### src/rtl/spi_burst_ctrl.sv
// spi_burst_ctrl: turns one register request (rw, addr, len) into a
// chip-select framed SPI burst driven over spi_master's start/new_data
// handshake. Sends a command byte {rw, addr}, then data bytes. Read bytes
// are streamed on rd_valid/rd_data, and done marks the end of the burst.
//
// Optional build macro: SPI_TIMEOUT_EN. It adds a per-byte watchdog
// (TIMEOUT cycles). The watchdog aborts the burst with err=1.
// Without the macro, WAIT waits forever and err is tied low.
module spi_burst_ctrl #(
  parameter int CS_SETUP = 4,
  parameter int CS_HOLD  = 4,
`ifdef SPI_TIMEOUT_EN
  parameter int TIMEOUT  = 1023,
`endif
  parameter int LEN_W    = 4
) (
  input  logic             clk,
  input  logic             rst_n,
  input  logic             req,
  input  logic             req_rw,
  input  logic [6:0]       req_addr,
  input  logic [LEN_W-1:0] req_len,
  input  logic [7:0]       wr_data,
  output logic             busy,
  output logic             rd_valid,
  output logic [7:0]       rd_data,
  output logic             done,
  output logic             err,
  output logic             cs_n,
  output logic             spi_start,
  output logic [7:0]       spi_data_in,
  input  logic [7:0]       spi_data_out,
  input  logic             spi_busy,
  input  logic             spi_new_data
);

  typedef enum logic [2:0] {
    ST_IDLE, ST_SETUP, ST_SEND, ST_WAIT, ST_HOLD, ST_FIN
  } state_t;

  localparam logic [7:0]   SETUP_LAST = 8'(CS_SETUP - 1);
  localparam logic [7:0]   HOLD_LAST  = 8'(CS_HOLD - 1);
  localparam logic [LEN_W:0] IDX_ONE  = (LEN_W+1)'(1);

  state_t         state_reg;
  logic           rw_reg;
  logic [6:0]     addr_reg;
  logic [7:0]     wdata_reg;
  // Index of the final byte of the burst (command byte is index 0)
  logic [LEN_W:0] last_idx_reg;
  logic [LEN_W:0] idx_reg;
  // Shared by the cs setup and cs hold phases
  logic [7:0]     cnt_reg;

`ifdef SPI_TIMEOUT_EN
  localparam int              TO_W    = $clog2(TIMEOUT + 1);
  localparam logic [TO_W-1:0] TO_LAST = TO_W'(TIMEOUT - 1);
  logic [TO_W-1:0] to_cnt_reg;
  logic            err_reg;
  assign err = err_reg;
`else
  assign err = 1'b0;
`endif

  // Burst sequencer. All outputs are registered here.
  always_ff @(posedge clk or negedge rst_n) begin
    if (!rst_n) begin
      state_reg    <= ST_IDLE;
      rw_reg       <= 1'b0;
      addr_reg     <= '0;
      wdata_reg    <= '0;
      last_idx_reg <= '0;
      idx_reg      <= '0;
      cnt_reg      <= '0;
      busy         <= 1'b0;
      rd_valid     <= 1'b0;
      rd_data      <= '0;
      done         <= 1'b0;
      cs_n         <= 1'b1;
      spi_start    <= 1'b0;
      spi_data_in  <= '0;
`ifdef SPI_TIMEOUT_EN
      to_cnt_reg   <= '0;
      err_reg      <= 1'b0;
`endif
    end else begin
      rd_valid  <= 1'b0;
      done      <= 1'b0;
      spi_start <= 1'b0;
      case (state_reg)
        ST_IDLE: begin
          // Hold off while spi_master is still busy from earlier traffic
          if (req && !spi_busy) begin
            rw_reg       <= req_rw;
            addr_reg     <= req_addr;
            wdata_reg    <= wr_data;
            // Read: command + req_len bytes. Write: command + one data byte.
            last_idx_reg <= req_rw ? {1'b0, req_len} : IDX_ONE;
            idx_reg      <= '0;
            cnt_reg      <= '0;
            busy         <= 1'b1;
            cs_n         <= 1'b0;
            state_reg    <= ST_SETUP;
`ifdef SPI_TIMEOUT_EN
            err_reg      <= 1'b0;
`endif
          end
        end
        ST_SETUP: begin
          if (cnt_reg == SETUP_LAST) begin
            state_reg <= ST_SEND;
          end else begin
            cnt_reg <= cnt_reg + 8'd1;
          end
        end
        ST_SEND: begin
          spi_start <= 1'b1;
          if (idx_reg == '0) begin
            spi_data_in <= {rw_reg, addr_reg};
          end else if (rw_reg) begin
            spi_data_in <= 8'h00;
          end else begin
            spi_data_in <= wdata_reg;
          end
`ifdef SPI_TIMEOUT_EN
          to_cnt_reg <= '0;
`endif
          state_reg <= ST_WAIT;
        end
        ST_WAIT: begin
          if (spi_new_data) begin
            // The byte clocked in during the command byte is never reported
            if (rw_reg && (idx_reg != '0)) begin
              rd_data  <= spi_data_out;
              rd_valid <= 1'b1;
            end
            idx_reg <= idx_reg + IDX_ONE;
            if (idx_reg == last_idx_reg) begin
              cnt_reg   <= '0;
              state_reg <= ST_HOLD;
            end else begin
              state_reg <= ST_SEND;
            end
          end
`ifdef SPI_TIMEOUT_EN
          else if (to_cnt_reg == TO_LAST) begin
            // Abort: release the slave right away and flag the error
            cs_n      <= 1'b1;
            busy      <= 1'b0;
            done      <= 1'b1;
            err_reg   <= 1'b1;
            state_reg <= ST_FIN;
          end else begin
            to_cnt_reg <= to_cnt_reg + TO_W'(1);
          end
`endif
        end
        ST_HOLD: begin
          if (cnt_reg == HOLD_LAST) begin
            cs_n      <= 1'b1;
            busy      <= 1'b0;
            done      <= 1'b1;
            state_reg <= ST_FIN;
          end else begin
            cnt_reg <= cnt_reg + 8'd1;
          end
        end
        ST_FIN: begin
          // One idle-side cycle with cs_n high before the next request is seen
          state_reg <= ST_IDLE;
        end
        default: begin
          state_reg <= ST_IDLE;
        end
      endcase
    end
  end

endmodule

### config.mk
export PLATFORM = asap7
export DESIGN_NAME = spi_burst_ctrl
export DESIGN_NICKNAME = d
export VERILOG_FILES = /design/src/rtl/spi_burst_ctrl.sv
export SDC_FILE = /design/constraint.sdc
export NUM_CORES = 1
export LEC_CHECK = 0
export ABC_CLOCK_PERIOD_IN_PS = 580
export CAP_MARGIN = 20
export CORE_ASPECT_RATIO = 1.75
export CORE_MARGIN = 0.75
export CORE_UTILIZATION = 68
export CORNER = TC
export CTS_CLUSTER_SIZE = 8
export DETAILED_ROUTE_END_ITERATION = 6
export DONT_BUFFER_PORTS = 1
export GPL_TIMING_DRIVEN = 0
export PLACE_DENSITY_LB_ADDON = 0.3
export RECOVER_POWER = 100
export SLEW_MARGIN = 40
export SYNTH_ARGS = -nofsm -noshare
export SYNTH_HDL_FRONTEND = slang
export SYNTH_SLANG_ARGS = --single-unit
export TNS_END_PERCENT = 1
### constraint.sdc
# times in ps, capacitances in fF
create_clock -name clk -period 580 [get_ports clk]
set_input_delay 87 -clock clk [delete_from_list [all_inputs] [get_ports clk]]
set_output_delay 87 -clock clk [all_outputs]
set_load 1 [all_outputs]
==> impl_metrics.ini, run 1 <==
[routing]
drc = 0
starting_drt_drc_count = 50
drt_pass1_iterations = 3
drt.antenna.violating_nets = 0
detailroute.via_count = 2716
avgViaCountPerCell = 6.22
drt_wl_total_um = 702
drt-wirelength-per-cell_um = 1.61

[placement]
portBuffers = 0
dp_cells = 420
dpl_worst_slack_ps = 303
hpwlAfterDp_um = 536
dpl_cell_area_sq_um = 46.9
finalWeightedCongestion = 0.551

[synth]
ys_seq_area_share_pct = 51.1
post_synth_inst_count = 288
synth_seq_cells = 57
ys.warnings.count = 1
netlist_area_sq_um = 42.3
synth_area_per_inst_sq_um = 0.147
post_synth_num_cell_types = 32

[finish]
stdcell_count = 437
syn_to_final_growth_pct = 13.3
finish.net_count = 390
insertedDiodeCount = 0
final_design_area_no_fill_sq_um = 47.9
n_fill_cell = 317
drive_above_1_share_pct = 20.8

[timing]
period_needed_ps = 322
tightestPinTransition_ps = 229
timing.clock.skew_ps = 4.82
rsz_0062_raised_after_global_routing = no
finalCritPeriodShare_pct = 55.5
max-slew-margin-rel_pct = 28.4
timing.final.hold_violations = 0
final.setup.worst_slack_ps = 258
finalSetupTns_ps = 0
timing.final.setup_violations = 0
fmax_ghz = 3.10
slew_viol_final = 0

[setup_path]
worstPathCellList = BUFx2, INVx1, OR4x1, OR3x1, BUFx2, INVx1, AO21x1
critical_path.reg2reg.startpoint = state_reg[2]
cp_slowest_stage_delay_ps = 58
regToRegSetupSlack_ps = 258
ff2ff_path_depth = 7
startpoint_type = flip-flop
cp_data_required_time_ps = 620
worst-path-max-fanout = 9
cp_data_arrival_time_ps = 363
slowest_stage_cell_crit_path = DFFASRHQNx1_ASAP7_75t_R
crit_path_start = state_reg[2]
crit_path_end_kind = flip-flop
crit_type = reg -> reg
critical_path.reg2reg.endpoint = rd_data[7]

[run_status]
outcome = completed

[pwr]
power.combinational.fraction_pct = 46.5
switching_share_pct = 37.6
power_switching_uw = 204
p_clk_share_pct = 12.2
peakVddDrop_mv = 2.37
pint_uw = 339
static-leakage-power_uw = 0.0284
power.density_cell_area_mw_per_mm2 = 11300
fin_total_pwr_uw = 542
power_share_of_the_sequential_group_pct = 41.3

[floorplanning]
core_area_sq_um = 60.9
die-height_um = 11.9
boundaryPins = 55
die-width_um = 7.46
die-area_sq_um = 89.0
floorplan.initialDensity_pct = 69.4
rows = 38

[clocking]
cts_hold_buffers = 2
worst_skew_pair.late_latency_ps = 59
post_cts.resized_instances = 0
cts-htree-levels = 3
cts-root-to-sink-buffers = 2
postCtsSetupRepairBufs = 0
clk_pin_slew_ps = 26
clk_root_buffer_cell = BUFx2_ASAP7_75t_R
cts_made_buffers = 9
numClockSinks = 57
tritoncts_clock_tree = built

[min_path]
hold_path.class = in -> async

[global_routing]
grt_overflow_total = 0
grt_use_total_pct = 10.7
global_route_wire_length_before_repair_um = 1190
largest_net_degree_at_the_start_of_global_routing = 51
grt_pass1_vias = 2708

[flow_run]
maxCapViolations = 0
metrics by stage:
step / hold WS (ps) / utilization, %
detailed placement: 57.9 / 77.0
CTS: 20.1 / 79.2
floorplan: 55.1 / -
finish: 21.6 / 78.6
global route: 15.6 / 78.6
global placement: 56.5 / 77.0
critical path: cells and delay by family (launching register included):
kind                   cells  cell delay [ps]
AOI/OAI and AO/OA          1               31
DFF                        1               58
and+or+nand+nor            2               82
buffers and inverters      4              131
layout by cell type, fill, tap and decap left out, types with 3 or more instances in the layout:
| cell type | count |
|---|---|
| XNOR2x2_ASAP7_75t_R | 6 |
| OA211x2_ASAP7_75t_R | 11 |
| AO21x2_ASAP7_75t_R | 3 |
| AOI21x1_ASAP7_75t_R | 10 |
| AND3x1_ASAP7_75t_R | 8 |
| NAND2x1_ASAP7_75t_R | 6 |
| TIEHIx1_ASAP7_75t_R | 57 |
| INVx1_ASAP7_75t_R | 45 |
| AND2x2_ASAP7_75t_R | 13 |
| BUFx2_ASAP7_75t_R | 30 |
| AND4x1_ASAP7_75t_R | 7 |
| OR2x2_ASAP7_75t_R | 3 |
| OR3x1_ASAP7_75t_R | 22 |
| OR4x1_ASAP7_75t_R | 3 |
| OAI21x1_ASAP7_75t_R | 5 |
| NOR2x1_ASAP7_75t_R | 21 |
| OA21x2_ASAP7_75t_R | 6 |
| AOI211x1_ASAP7_75t_R | 5 |
| AO21x1_ASAP7_75t_R | 33 |
| DFFASRHQNx1_ASAP7_75t_R | 57 |
area by class of cell:
type,instances,area [sq um],area share [%]
multi-input combinational,169,17.1,35.7
inverter,45,1.97,4.11
buffer,15,1.14,2.38
timing repair buffer,2,0.146,0.305
tie,58,2.54,5.30
clock buffer,15,1.20,2.50
tap,76,2.22,4.63
sequential,57,21.6,45.1
synth_stat cells (all sizes together):
library cell,count,share of area [%]
OR2,3,0.62
TIELO,1,0.10
AO21,36,7.6
XOR2,1,0.38
NOR3,1,0.38
AND4,7,1.7
AOI211,5,2.1
OR4,3,0.72
OAI22,2,0.69
XNOR2,6,2.3
AND2,13,2.7
NAND2,6,1.4
OR3,22,4.6
BUF,15,3.3
INV,45,4.8
OA21,6,1.4
OA211,11,3.0
AND5,2,0.55
DFFASRHQN,57,51
TIEHI,1,0.10
AND3,8,1.7
AO221,1,0.34
OAI21,5,1.4
AOI21,10,2.8
NOR2,21,4.3
power by group through the flow:
stage	Sequential, uW	Clock [uW]	Combinational (uW)
after floorplan	222	0	236
after CTS	225	66.9	259
final	224	66.0	252
after global routing	227	71.0	266
after detailed placement	228	0	256
after global placement	227	0	251
worst max-delay path by stage:
| stage | endpoint | depth (start not counted) |
|---|---|---|
| floorplan | cnt_reg[7] | 5 |
| CTS | state_reg[0] | 6 |
| finish | rd_data[7] | 7 |
| global route | rd_data[7] | 7 |
| detailed placement | cnt_reg[7] | 5 |
| global placement | cnt_reg[7] | 5 |
cells by family after synthesis:
logic type / after synthesis / synth area share, %
AO/OA/AOI/OAI: 76 / 19.3
buffers and inverters: 60 / 8.14
XOR/XNOR: 7 / 2.66
AND/OR/NAND/NOR: 86 / 18.6
other: 2 / 0.207
flip-flops: 57 / 51.1
per-layer routing:
metal,part of all wire [%],GRT usage [%],wire [um]
M2,29,19.5,206
M3,53,23.3,369
M4,10,4.37,73
M5,7.4,5.88,52
M6,0,0,0
M7,0,0,0
No activity file was read; power rests on OpenSTA's default activity.
==> inputs of run 2 (changes only) <==
--- a/config.mk
+++ b/config.mk
@@ -5,11 +5,11 @@
 export SDC_FILE = /design/constraint.sdc
 export NUM_CORES = 1
 export LEC_CHECK = 0
-export ABC_CLOCK_PERIOD_IN_PS = 580
+export ABC_CLOCK_PERIOD_IN_PS = 280
 export CAP_MARGIN = 20
 export CORE_ASPECT_RATIO = 1.75
 export CORE_MARGIN = 0.75
-export CORE_UTILIZATION = 68
+export CORE_UTILIZATION = 57
 export CORNER = TC
 export CTS_CLUSTER_SIZE = 8
 export DETAILED_ROUTE_END_ITERATION = 6
==> constraint.sdc (replaced) <==
# times in ps, capacitances in fF
create_clock -name clk -period 280 [get_ports clk]
set_input_delay 42 -clock clk [delete_from_list [all_inputs] [get_ports clk]]
set_output_delay 42 -clock clk [all_outputs]
set_load 1 [all_outputs]
==> run 2 against run 1 <==
- the flow now finishes with violations (setup timing)
- wire length rose by 14%
- via count rose by 11%
- highest routed layer unchanged
- setup slack got worse by 260 ps
- cell area rose by 11%
- largest cell class unchanged
==> impl_metrics.ini, run 2 (synthesized netlist as in run 1, its figures left out) <==
[timing]
timing.final.hold_violations = 0
rsz_0062_raised_after_global_routing = yes
final.setup.worst_slack_ps = -0.861
finalCritPeriodShare_pct = 100
period_needed_ps = 281
slew_viol_final = 0
max-slew-margin-rel_pct = 61.4
timing.final.setup_violations = 1
timing.clock.skew_ps = 3.32
fmax_ghz = 3.56
tightestPinTransition_ps = 124

[setup_path]
worst-path-max-fanout = 7
worstPathCellList = OR4x1, OR3x1, OR2x2, OR3x1, OAI21x1
dominant_delay_contributor_by_cell_family_on_the_critical_path = simple AND/OR/NAND/NOR gates
cp_data_required_time_ps = 321
cp_data_arrival_time_ps = 322
crit_type = reg -> reg
crit_top_cell = OR3x1_ASAP7_75t_R
worstPathBufferInverterCount = 0
crit_path_end_kind = flip-flop
cp.depth = 5
cp_slowest_stage_delay_ps = 86
ff2ff_path_depth = 5
slowest_stage_cell_crit_path = DFFASRHQNx1_ASAP7_75t_R
startpoint_type = flip-flop

[routing]
drt_wl_total_um = 799
drt-wirelength-per-cell_um = 1.60
detailroute.via_count = 3012
drt.antenna.violating_nets = 0
drc = 0
drt_pass1_iterations = 2
avgViaCountPerCell = 6.05
starting_drt_drc_count = 16

[clocking]
worst_skew_pair.late_latency_ps = 60
cts-htree-levels = 3
clk_pin_slew_ps = 19
cts_made_buffers = 9
cts-root-to-sink-buffers = 2
clk_root_buffer_cell = BUFx4_ASAP7_75t_R
numClockSinks = 57
tritoncts_clock_tree = built

[min_path]
timing.hold.worst_path_depth = 3
hold_path.class = in -> reg

[pwr]
static-leakage-power_uw = 0.0347
peakVddDrop_mv = 5.97
power.density_cell_area_mw_per_mm2 = 23000

[global_routing]
grt_pass1_vias = 2953
global_route_wire_length_before_repair_um = 1280
grt_use_total_pct = 9.70
grt_overflow_total = 0
largest_net_degree_at_the_start_of_global_routing = 58

[floorplanning]
die-height_um = 12.9
die-area_sq_um = 103
boundaryPins = 55
core_area_sq_um = 71.7
die-width_um = 8.01
floorplan.initialDensity_pct = 58.9
rows = 41

[finish]
commonest_non_fill_non_tap_cells_in_the_layout = BUFx2_ASAP7_75t_R (62), DFFASRHQNx1_ASAP7_75t_R (57), TIEHIx1_ASAP7_75t_R (57)
mostFrequentLayoutCell = BUFx2_ASAP7_75t_R
finish.net_count = 444
final_design_area_no_fill_sq_um = 53.2
n_fill_cell = 384
drive_above_1_share_pct = 32.7
syn_to_final_growth_pct = 25.9
layout.core_utilization_pct = 74.2
insertedDiodeCount = 0

[placement]
dpl_cell_area_sq_um = 47.1
portBuffers = 0
finalWeightedCongestion = 0.544
hpwlAfterDp_um = 551

[run_status]
outcome = finished, violations left
violations = setup timing

[flow_run]
maxCapViolations = 0
==> run 2: path summary, 6_finish.rpt <==
path	startpoint	slack (ps)	to
max	cnt_reg[0]	-0.9	cnt_reg[7]
min	req_len[0]	4	last_idx_reg[0]
max reg2reg	cnt_reg[0]	-0.9	cnt_reg[7]
min reg2reg	spi_data_in[6]	57	spi_data_in[6]
max in group asynchronous	rst_n	152	cnt_reg[7]
min in group asynchronous	rst_n	13	rd_data[1]
==> run 2: area by class of cell <==
class / count / area [sq um] / area share [%]
sequential: 57 / 21.6 / 40.6
tie: 58 / 2.54 / 4.77
timing repair buffer: 56 / 4.10 / 7.70
buffer: 15 / 1.47 / 2.77
clock buffer: 15 / 1.79 / 3.37
tap: 82 / 2.39 / 4.49
multi-input combinational: 169 / 17.2 / 32.3
clock inverter: 1 / 0.0729 / 0.137
inverter: 45 / 2.03 / 3.81
==> run 2: where the power goes <==
part / leakage (uW) / internal [uW] / switching [uW]
clock: 0.00231 / 116 / 83.8
combinational: 0.0228 / 287 / 275
sequential: 0.00957 / 379 / 83.7
==> run 2: worst register-to-register path: cells and delay by family (launching register included) <==
family / cells / stage delay, ps
and+or+nand+nor: 4 / 167
DFF: 1 / 86
AOI/OAI and AO/OA: 1 / 9
==> run 2: layer usage <==
layer | track usage [%] | up-vias | wire, um
M7 | 0 | - | 0
M6 | 0 | 0 | 0
M5 | 3.84 | 0 | 33
M4 | 3.65 | 40 | 65
M3 | 21.8 | 157 | 450
M2 | 18.1 | 1669 | 249
M1 | - | 1146 | -
==> run 2: timing repair <==
action	4_1_cts	5_1_grt
setup buffers	1	0
resized for setup	0	5
setup endpoints to repair	1	25
hold buffers	39	14
endpoints found under the hold margin	85	24
pin swaps	0	2
==> run 2: metrics by stage <==
stage / worst slack [ps] / total power (uW) / hold WS (ps) / std cells / TNS (ps)
after CTS: 2.16 / 1220 / 0.120 / 482 / 0
after detailed placement: -0.188 / 1000 / 21.4 / 426 / -0.188
after floorplan: 15.1 / 948 / 15.3 / 344 / 0
after global placement: 4.27 / 992 / 20.3 / 426 / 0
after global routing: -2.69 / 1270 / 1.66 / 498 / -3.53
final: -0.861 / 1230 / 4.17 / 498 / -0.861
==> inputs of run 3 (changes only) <==
--- a/config.mk
+++ b/config.mk
@@ -17,6 +17,7 @@
 export GPL_TIMING_DRIVEN = 0
 export PLACE_DENSITY_LB_ADDON = 0.3
 export RECOVER_POWER = 100
+export SETUP_SLACK_MARGIN = 30.0
 export SLEW_MARGIN = 40
 export SYNTH_ARGS = -nofsm -noshare
 export SYNTH_HDL_FRONTEND = slang
==> run 3 against run 2 <==
- the run now ends clean
- via count rose by 2.5%
- clock power rose by 2%
- register-to-register slack improved by 15 ps
- sequential power fell by 1%
- clock skew rose by 0.53 ps
- worst hold slack got worse by 1.3 ps
- setup slack improved by 15 ps
- final cell count rose by 4.2%
- global-route usage rose by 0.14 points
- sequential share of layout area fell by 1.7 points
- total power rose by 5.4%
- wire length rose by 1.9%
==> impl_metrics.ini, run 3 (synthesized netlist as in run 1, its figures left out) <==
[pwr]
power.density_cell_area_mw_per_mm2 = 23300
pint_uw = 832
power_switching_uw = 459
p_clk_share_pct = 15.8
power_share_of_the_sequential_group_pct = 35.4
power.combinational.fraction_pct = 48.8
switching_share_pct = 35.6
static-leakage-power_uw = 0.0384
peakVddDrop_mv = 6.59

[routing]
drt.antenna.violating_nets = 0
drt_wl_total_um = 814
drt_pass1_iterations = 3
drc = 0
drt-wirelength-per-cell_um = 1.57
m3WireLength_um = 450
top_layer_used = M5
m4WireLength_um = 67
drt-m2-wl_um = 258
starting_drt_drc_count = 86
avgViaCountPerCell = 5.95
detailroute.via_count = 3087

[timing]
fmax_ghz = 3.76
timing.clock.skew_ps = 3.85
timing.final.hold_violations = 0
rsz_0062_raised_after_global_routing = yes
period_needed_ps = 266
finalCritPeriodShare_pct = 95.0
max-slew-margin-rel_pct = 62.1
timing.final.setup_violations = 0
slew_viol_final = 0
finalSetupTns_ps = 0
tightestPinTransition_ps = 121

[finish]
seqCellArea_sq_um = 21.6
drive_above_1_share_pct = 36.2
final_design_area_no_fill_sq_um = 55.5
insertedDiodeCount = 0
mostFrequentLayoutCell = BUFx2_ASAP7_75t_R
finish.net_count = 466
syn_to_final_growth_pct = 31.2
layout.core_utilization_pct = 77.3
multi_input_comb_area_sq_um = 17.4
commonest_non_fill_non_tap_cells_in_the_layout = BUFx2_ASAP7_75t_R (60), DFFASRHQNx1_ASAP7_75t_R (57), TIEHIx1_ASAP7_75t_R (57)
n_fill_cell = 353

[clocking]
clk_root_buffer_cell = BUFx4_ASAP7_75t_R
cts-root-to-sink-buffers = 2
clk_pin_slew_ps = 19
numClockSinks = 57
cts_made_buffers = 9
cts-htree-levels = 3
tritoncts_clock_tree = built
worst_skew_pair.late_latency_ps = 60

[min_path]
hold_path.class = in -> reg

[floorplanning]
die-area_sq_um = 103
floorplan.initialDensity_pct = 58.9
die-height_um = 12.9
rows = 41
die-width_um = 8.01
core_area_sq_um = 71.7
boundaryPins = 55

[placement]
dpl_cell_area_sq_um = 47.1
finalWeightedCongestion = 0.537
hpwlAfterDp_um = 536
portBuffers = 0

[global_routing]
grt_overflow_total = 0
largest_net_degree_at_the_start_of_global_routing = 58
grt_use_total_pct = 9.84
grt_pass1_vias = 2906
global_route_wire_length_before_repair_um = 1310

[setup_path]
crit_path_end_kind = flip-flop
crit_type = reg -> reg
startpoint_type = flip-flop
cp_data_required_time_ps = 335
cp_data_arrival_time_ps = 321
worst-path-max-fanout = 8

[run_status]
outcome = completed

[flow_run]
maxCapViolations = 0
==> run 3: layout make-up <==
class / instances / share of cell area [%]
buffer: 15 / 2.87
tap: 82 / 4.31
inverter: 45 / 3.73
tie: 58 / 4.57
timing repair buffer: 77 / 10.7
timing repair inverter: 1 / 0.105
clock inverter: 1 / 0.131
multi-input combinational: 169 / 31.3
sequential: 57 / 39.0
clock buffer: 14 / 3.29
==> run 3: critical path, cell delays in order (launching register included) <==
cell and delay (ps):
DFFASRHQNx1_ASAP7_75t_R 60, BUFx6f_ASAP7_75t_R 24, NAND2x2_ASAP7_75t_R 10, OR4x1_ASAP7_75t_R 45, OA211x2_ASAP7_75t_R 43, BUFx6f_ASAP7_75t_R 22
OR3x1_ASAP7_75t_R 31, AO21x2_ASAP7_75t_R 24
==> run 3: layer usage <==
metal	track usage, %	vias to the layer above
M7	0	-
M6	0	0
M5	4.21	0
M4	3.45	43
M3	21.7	164
M2	18.7	1691
M1	-	1189
==> run 3: power groups by stage <==
stage               logic (uW)  registers (uW)  clock network (uW)
global placement           522             470                   0
detailed placement         530             472                   0
global route               662             464                 215
floorplan                  489             460                   0
finish                     631             457                 204
CTS                        611             456                 205
==> run 3: path summary, 6_finish.rpt <==
kind	startpoint	end	slack (ps)	cells past startpoint
min reg2reg	spi_data_in[4]	spi_data_in[4]	57	1
max in group asynchronous	rst_n	wdata_reg[3]	139	4
min in group asynchronous	rst_n	last_idx_reg[2]	5	3
max reg2reg	state_reg[0]	cnt_reg[5]	14	7
max	state_reg[0]	cnt_reg[5]	14	7
min	wr_data[1]	wdata_reg[1]	3	2
==> run 3: repair_timing <==
item,in CTS,in global routing
cloned,1,1
setup endpoints to repair,47,51
hold endpoints to repair,84,47
hold buffers,31,21
pin swaps,4,6
setup buffers,17,5
resized for setup,12,7
==> run 3: metrics by stage <==
stage	worst slack [ps]	hold slack (ps)	total power (uW)	std cells
2_1_floorplan	16.2	15.3	948	344
3_3_place_gp	4.74	18.6	992	426
3_5_place_dp	2.96	18.3	1000	426
4_1_cts	16.4	0.0752	1270	490
5_1_grt	6.10	0.0695	1340	519
6_report	14.0	2.87	1290	519
